File: src/rtl/xbar_bank_arbiter.sv
// Bank-conflict scheduler for one crossbar port group; serialises lanes hitting one bank.
// Define XBAR_RR_EN for per-bank round-robin priority instead of fixed lowest-lane priority.
module xbar_bank_arbiter #(
  parameter int ADW   = 5,
  parameter int LANES = 8
) (
  input  logic                  clk,
  input  logic                  rst,
  input  logic                  in_valid,
  output logic                  in_ready,
  input  logic [LANES-1:0]      in_mask,
  input  logic [3*LANES-1:0]    in_bank,
  input  logic [ADW*LANES-1:0]  in_addr,
  input  logic                  xbar_stall,
  output logic [ADW*LANES-1:0]  lane_addr,
  output logic [3*LANES-1:0]    bank_idx,
  output logic [LANES-1:0]      bank_en,
  output logic [LANES-1:0]      lane_grant,
  output logic                  batch_done,
  output logic                  busy
);

  typedef enum logic {IDLE, ISSUE} state_e;

  state_e               state_q;
  logic [LANES-1:0]     pend_q;
  logic [3*LANES-1:0]   bank_q;
  logic [ADW*LANES-1:0] addr_q;
  logic                 empty_q;

  logic                 issue;
  logic                 accept;
  logic                 done_d;
  logic [LANES-1:0]     en_d;
  logic [LANES-1:0]     gr_d;
  logic [3*LANES-1:0]   idx_d;

`ifdef XBAR_RR_EN
  logic [3*LANES-1:0]   ptr_q;
`endif

  // Scan in reverse priority order so the last match is the winner.
  always_comb begin
    logic [2:0] k;
    en_d  = '0;
    gr_d  = '0;
    idx_d = '0;
    k     = '0;
    issue = (state_q == ISSUE) & ~xbar_stall & ~rst;
    for (int j = 0; j < LANES; j++) begin
      for (int o = LANES - 1; o >= 0; o--) begin
`ifdef XBAR_RR_EN
        k = 3'(ptr_q[3*j +: 3] + 3'(o));
`else
        k = 3'(o);
`endif
        if (issue && pend_q[k] && bank_q[3*k +: 3] == 3'(j)) begin
          en_d[j]          = 1'b1;
          idx_d[3*j +: 3]  = k;
        end
      end
      if (en_d[j])
        gr_d[idx_d[3*j +: 3]] = 1'b1;
    end
    done_d = ~rst & (empty_q |
             (issue & ((pend_q & ~gr_d) == '0)));
  end

  assign in_ready   = ~rst & ((state_q == IDLE) | done_d);
  assign accept     = in_valid & in_ready;
  assign bank_en    = en_d;
  assign bank_idx   = idx_d;
  assign lane_grant = gr_d;
  assign batch_done = done_d;
  assign busy       = ~rst & (state_q == ISSUE);
  assign lane_addr  = addr_q;

  always_ff @(posedge clk) begin
    if (rst) begin
      state_q <= IDLE;
      pend_q  <= '0;
      bank_q  <= '0;
      addr_q  <= '0;
      empty_q <= 1'b0;
`ifdef XBAR_RR_EN
      ptr_q   <= '0;
`endif
    end else begin
      empty_q <= accept & ~|in_mask;
      if (issue)
        pend_q <= pend_q & ~gr_d;
`ifdef XBAR_RR_EN
      for (int j = 0; j < LANES; j++)
        if (en_d[j])
          ptr_q[3*j +: 3] <= idx_d[3*j +: 3] + 3'd1;
`endif
      if (accept) begin
        pend_q  <= in_mask;
        bank_q  <= in_bank;
        addr_q  <= in_addr;
        state_q <= (|in_mask) ? ISSUE : IDLE;
      end else if (done_d) begin
        state_q <= IDLE;
      end
    end
  end

endmodule

File: config.mk
export PLATFORM = ihp-sg13g2
export DESIGN_NAME = xbar_bank_arbiter
export DESIGN_NICKNAME = d
export VERILOG_FILES = /design/src/rtl/xbar_bank_arbiter.sv
export SDC_FILE = /design/constraint.sdc
export NUM_CORES = 1
export LEC_CHECK = 0
export BUFFER_PORTS_ARGS = -buffer_cell sg13g2_buf_4
export CAP_MARGIN = 30
export CORE_MARGIN = 22
export CORE_UTILIZATION = 29
export DETAILED_ROUTE_END_ITERATION = 16
export PLACE_DENSITY = 0.5
export SYNTH_ARGS = -nofsm -noshare
export SYNTH_HDL_FRONTEND = slang
export SYNTH_SLANG_ARGS = --single-unit
export TNS_END_PERCENT = 50
File: constraint.sdc
create_clock -name clk -period 2.55 [get_ports clk]
set_input_delay 0.1275 -clock clk [delete_from_list [all_inputs] [get_ports clk]]
set_output_delay 0.1275 -clock clk [all_outputs]
set_load 0.1 [all_outputs]
==> results_dict.tcl, run 1 <==
set metrics [dict create \
    r2r_slack_ps 210 \
    drt_iter0_drc 339 \
    failed_checks "max-fanout violations" \
    cts.sinks 74 \
    worst_pin_slew_ps 361 \
    fillers 2265 \
    postSynthAreaPerCell_um2 15.1 \
    yosysTopAreaCell "dfrbpq_1" \
    dr_wl_metal4_um 1080 \
    cts_buffers 17 \
    drv_fanout 1 \
    synthTopCellsByCount "83 x nor2b_1, 74 x dfrbpq_1, 72 x mux2_1" \
    grt_antenna_before_repair 0 \
    fmax_mhz 416 \
    worst-path-buf-inv 5 \
    start_util 0.292 \
    fin_crit_sh 0.944 \
    taps 0 \
    grt_use_total 0.0756 \
    crit_path_end "in_ready" \
    rows 50 \
    timing.final.crit_period_ps 2410 \
    io_buffers 158 \
    min_path_type "in2reg" \
    wl_um 31200 \
    synth_ff_type "dfrbpq_1" \
    die_w_um 234 \
    crit_required_ps 2420 \
    crit_start "state_q$_SDFFE_PP0P_" \
    synthToLayoutAreaGrowth_pct 46.0 \
    cp.arrival_ps 2280 \
    cp_top_family "simple AND/OR/NAND/NOR gates" \
    r2r_end "lane_addr[18]$_SDFFE_PP0P_" \
    finClkSkew_ps 5.20 \
    path_cells "buf_4, inv_1, nor2_2, buf_2, nand2b_1, and3_1, a221oi_1, and4_1, a22oi_1, a21oi_2, buf_1, nor2_1, buf_8" \
    core_um2 35900 \
    path_class "reg2out" \
    clock_latency_ps 300 \
    yosysTopAreaCellShare 0.345 \
    max-cap-violations 0 \
    setup_viol 0 \
    grt_pass1_wl_um 46000 \
    p_leak_nw 1390 \
    synth_cells 696 \
    synth_cell_type_count 34 \
    hold_viol 0 \
    vias 6196 \
    cts_max_path_buffers 2 \
    grt_pass1_vias 6421 \
    startpoint_type "register" \
    synth_area_um2 10500 \
    die_y_um 234 \
    ys_ff_latch 74 \
    final_antenna_net_count 0 \
    nets 1134 \
    cp_slowest_cell "and4_1" \
    overflow 0 \
    highest_layer "Metal5" \
    viasPerCell 5.83 \
    status "finished, violations left" \
    post-place-cells 972 \
    worst-path-stages 13 \
    yosysWarnings 1 \
    clockRootBuffer "buf_8" \
    end_kind "output port" \
    slew_headroom 0.856 \
    gp_congestion 0.550 \
    wl_metal2_um 15300 \
    drive_gt1_frac 0.218 \
    reg2reg_depth 14 \
    cts_htree_levels 4 \
    finalMaxSlewViolations 0 \
    yosys-top-cells-area "dfrbpq_1 35%, mux2_1 12%, nor2b_1 7.2%" \
    hpwl_um 26000 \
    synth_most_common_cell "nor2b_1" \
    ys_seq_area_frac 0.345 \
    path_clk_slew_ps 30 \
    wl_per_cell_um 29.4 \
    regToRegStartpoint "state_q$_SDFFE_PP0P_" \
    cts_tree "done" \
    die_area_um2 54900 \
    drt_first_pass_iters 5 \
    ir_worst_vdd_mv 7.36 \
    power-per-cell-area_nw_per_um2 244 \
    diodes 0 \
    instances_no_fill 1062 \
    io_pins 159 \
    drcViolationCount 0 \
    grt_max_degree 17 \
    wl_metal3_um 14900 \
    crit_path_max_incr_delay_ps 240 \
    cp_max_fo 8 \
    hold_ws_ps 22.9 \
]
-- layer usage --
layer,up-vias,global-route usage
Metal1,3203,-
Metal2,2818,0.178
Metal3,170,0.129
Metal4,5,0.000241
Metal5,-,0
-- worst reg2reg max path, stage by stage, from the launching register on --
cell and delay, ps:
dfrbpq_1 220, buf_4 150, inv_1 80, or4_1 230, nor4_1 230, nor4_1 120
nand4_1 60, buf_2 100, nand4_1 160, a221oi_1 170, a21oi_2 110, nor3_2 130
buf_4 170, buf_1 120, mux2_1 170
-- area by class of cell --
cell class | instances | area, µm² | share of cell area
multi-input combinational | 538 | 6000 | 0.391
timing repair buffer | 329 | 4260 | 0.278
sequential | 74 | 3630 | 0.236
clock buffer | 17 | 749 | 0.0489
tie | 74 | 537 | 0.0350
inverter | 24 | 131 | 0.00852
clock inverter | 6 | 32.7 | 0.00213
-- power breakdown --
part	internal [mW]	switching, mW
sequential	1.67	0.0501
combinational	0.297	0.363
clock	0.945	0.411
total	2.91	0.824
-- cell usage in the layout, fill, tap and decap left out, drive strengths merged, types with 5 or more instances in the layout --
cell,netlist,routed
mux2,72,72
a21oi,25,25
nand3,20,20
o21ai,18,18
a221oi,11,11
dlygate4sd3,0,54
a21o,6,6
or2,5,5
inv,24,30
a22oi,20,20
nor2b,83,83
and4,31,31
nand3b,6,6
or4,10,10
tiehi,1,74
nand2b,21,21
nand2,34,34
nand4,36,36
nor3,27,27
dfrbpq,74,74
nor4,20,20
buf,59,292
and2,32,32
nor2,49,49
and3,7,7
-- state kept, by name (all words and copies together), names as in the netlist --
register	cells
bank_q	24
pend_q	8
state_q	1
empty_q	1
lane_addr	40
-- cell families (layout without fill, tap and decap cells) --
logic type | count (synthesis) | in the layout | share of synthesized area
and+or+nand+nor | 384 | 384 | 0.356
AOI/OAI and AO/OA | 80 | 80 | 0.0808
buffers and inverters | 83 | 376 | 0.0905
xor gates and xnor gates | 2 | 2 | 0.00276
muxes | 72 | 72 | 0.124
other | 1 | 74 | 0.000691
DFF | 74 | 74 | 0.345
-- worst min path at each step --
stage / start / end / slack [ps] / depth (start not counted)
finish: in_bank[20] / bank_q[20]$_SDFFE_PP0P_ / 20 / 2
global route: in_addr[10] / lane_addr[10]$_SDFFE_PP0P_ / 1 / 2
CTS: in_addr[14] / lane_addr[14]$_SDFFE_PP0P_ / 0.002 / 2
detailed placement: in_addr[8] / lane_addr[8]$_SDFFE_PP0P_ / 320 / 2
global placement: in_addr[5] / lane_addr[5]$_SDFFE_PP0P_ / 320 / 2
floorplan: in_valid / empty_q$_SDFF_PP0_ / 240 / 2
-- per-stage QoR --
stage / cell area, µm² / power, mW / setup TNS (ps) / util / setup WS [ps]
final: 15300 / 3.74 / 0 / 0.427 / 143
after floorplan: 11000 / 2.14 / 0 / - / 101
after global routing: 15300 / 3.88 / -16.8 / 0.427 / -14.0
after CTS: 14700 / 3.74 / 0 / 0.408 / 34.2
after global placement: 13500 / 2.33 / 0 / 0.374 / 99.9
after detailed placement: 13500 / 2.33 / 0 / 0.374 / 54.3
-- repair_timing --
item | 4_1_cts | 5_1_grt
resized for setup | 0 | 25
hold buffers | 26 | 28
setup buffers | 0 | 13
endpoints found under the hold margin | 26 | 28
endpoints found under the setup margin | 0 | 37
Power figures use the tool's default switching activity.
==> run 2: changes to the inputs <==
--- a/config.mk
+++ b/config.mk
@@ -8,9 +8,9 @@
 export BUFFER_PORTS_ARGS = -buffer_cell sg13g2_buf_4
 export CAP_MARGIN = 30
 export CORE_MARGIN = 22
-export CORE_UTILIZATION = 29
+export CORE_UTILIZATION = 40
 export DETAILED_ROUTE_END_ITERATION = 16
-export PLACE_DENSITY = 0.5
+export PLACE_DENSITY = 0.64
 export SYNTH_ARGS = -nofsm -noshare
 export SYNTH_HDL_FRONTEND = slang
 export SYNTH_SLANG_ARGS = --single-unit
==> results_dict.tcl, run 2 (synthesized netlist as in run 1, its figures left out) <==
set metrics [dict create \
    ir_worst_vdd_mv 4.55 \
    final_util 0.575 \
    clockRootBuffer "buf_8" \
    grt_antenna_before_repair 0 \
    reg2reg_depth 14 \
    path_clk_slew_ps 30 \
    io_pins 159 \
    crit_required_ps 2420 \
    clock_latency_ps 300 \
    power-per-cell-area_nw_per_um2 250 \
    worst_pin_slew_ps 365 \
    final_cell_mix "168 x buf_4, 79 x nor2b_1, 78 x buf_1, 74 x dfrbpq_1, 74 x tiehi" \
    hold_ws_ps 21.8 \
    cp.arrival_ps 2330 \
    drcViolationCount 0 \
    setup_viol 0 \
    report.power.total_mw 3.69 \
    cp_slowest_cell "a221oi_1" \
    place_area_um2 13200 \
    drt_iter0_drc 327 \
    largest_reg_flops 40 \
    path_cells "buf_8, inv_1, nor2_2, buf_1, a221oi_1, and2_1, a22oi_1, and4_1, a221oi_1, a21oi_2, buf_1, nor2_1, buf_8" \
    post-place-cells 955 \
    start_util 0.409 \
    drive_gt1_frac 0.220 \
    rows 42 \
    end_kind "output port" \
    fin_area_um2 14800 \
    overflow 0 \
    fillers 1419 \
    nets 1096 \
    die_w_um 206 \
    die_area_um2 42500 \
    synthToLayoutAreaGrowth_pct 40.6 \
    r2r_slack_ps 160 \
    fmax_mhz 407 \
    failed_checks "max-fanout violations" \
    rsz0062_at_grt "false" \
    cts_htree_levels 4 \
    instances_no_fill 1024 \
    grt_max_degree 17 \
    grt_pass1_vias 6192 \
    cts.sinks 74 \
    max-cap-violations 0 \
    hold_end "lane_addr[33]$_SDFFE_PP0P_" \
    p_leak_nw 787 \
    r2r_end "lane_addr[31]$_SDFFE_PP0P_" \
    drt_first_pass_iters 5 \
    timing.final.crit_period_ps 2450 \
    cts_max_path_buffers 2 \
    path_class "reg2out" \
    hp-start "in_addr[33]" \
    wl_um 29100 \
    hold_viol 0 \
    vias 6256 \
    cts_tree "done" \
    status "finished, violations left" \
    grt_use_total 0.0890 \
    finalMaxSlewViolations 0 \
    cts_buffers 17 \
    fin_crit_sh 0.962 \
    grt_pass1_wl_um 42700 \
    final_antenna_net_count 0 \
    worst-path-buf-inv 5 \
    diodes 0 \
    setup_slack_ps 95.9 \
    setup-tns-final_ps 0 \
    finClkSkew_ps 11.8 \
    slew_headroom 0.854 \
    regToRegStartpoint "state_q$_SDFFE_PP0P_" \
    final_common_cell "buf_4" \
    taps 0 \
    crit_path_max_incr_delay_ps 320 \
    io_buffers 158 \
    min_path_type "in2reg" \
    place_ws_ps 77.0 \
    die_y_um 206 \
    gp_congestion 0.605 \
    startpoint_type "register" \
    viasPerCell 6.11 \
    hpwl_um 24100 \
    core_um2 25700 \
    hold-path-cell-count 2 \
    cp_max_fo 7 \
    drv_fanout 1 \
    wl_per_cell_um 28.4 \
    cp_top_family "compound AO/OA/AOI/OAI gates" \
]
run 2: cell count changes in the layout (fill, tap and decap cells not counted), sizes merged:
cell	before	now
buf	292	278
dlygate4sd3	54	30
run 2: area by class of cell:
class,count,area (µm²),share of cell area
inverters,24,131,0.00884
multi-input cells,538,6020,0.408
flip-flops and latches,74,3630,0.245
tie cells,74,537,0.0364
repair buffers,291,3670,0.249
clock inverters,6,32.7,0.00221
clock buffers,17,749,0.0507
run 2: timing repair:
action,4_1_cts,5_1_grt
resized for setup,3,24
setup buffers,0,16
hold endpoints to repair,0,30
pin swaps,0,12
hold buffers,0,30
setup endpoints to repair,1,61
run 2: where the power goes:
group / internal [mW] / total [mW] / switching, mW
logic: 0.271 / 0.631 / 0.360
registers: 1.67 / 1.72 / 0.0489
clock network: 0.945 / 1.34 / 0.394
run 2: worst max-delay path by stage:
stage | slack, ps | cells after the start | end | from
floorplan | 100 | 11 | pend_q[1]$_SDFFE_PP0P_ | rst
global placement | 90 | 16 | lane_addr[27]$_SDFFE_PP0P_ | rst
detailed placement | 80 | 16 | lane_addr[31]$_SDFFE_PP0P_ | rst
CTS | 3 | 15 | in_ready | state_q$_SDFFE_PP0P_
global route | 4 | 13 | in_ready | state_q$_SDFFE_PP0P_
finish | 100 | 13 | in_ready | state_q$_SDFFE_PP0P_
run 2: worst register-to-register path, stage by stage (launching register included):
cell and delay [ps]:
dfrbpq_1 220, buf_8 110, inv_1 90, nor2_2 110, buf_1 90, a221oi_1 320
and2_1 180, a22oi_1 60, and4_1 140, a221oi_1 230, a21oi_2 120, nor3_2 130
buf_4 170, buf_4 140, mux2_1 170
run 2: metal layers:
metal   vias to the layer above  routed length [µm]  track usage
Metal1                     3128                   -            -
Metal2                     2850               14200        0.212
Metal3                      266               13400        0.148
Metal4                       12                1480      0.00356
Metal5                        -                  46            0
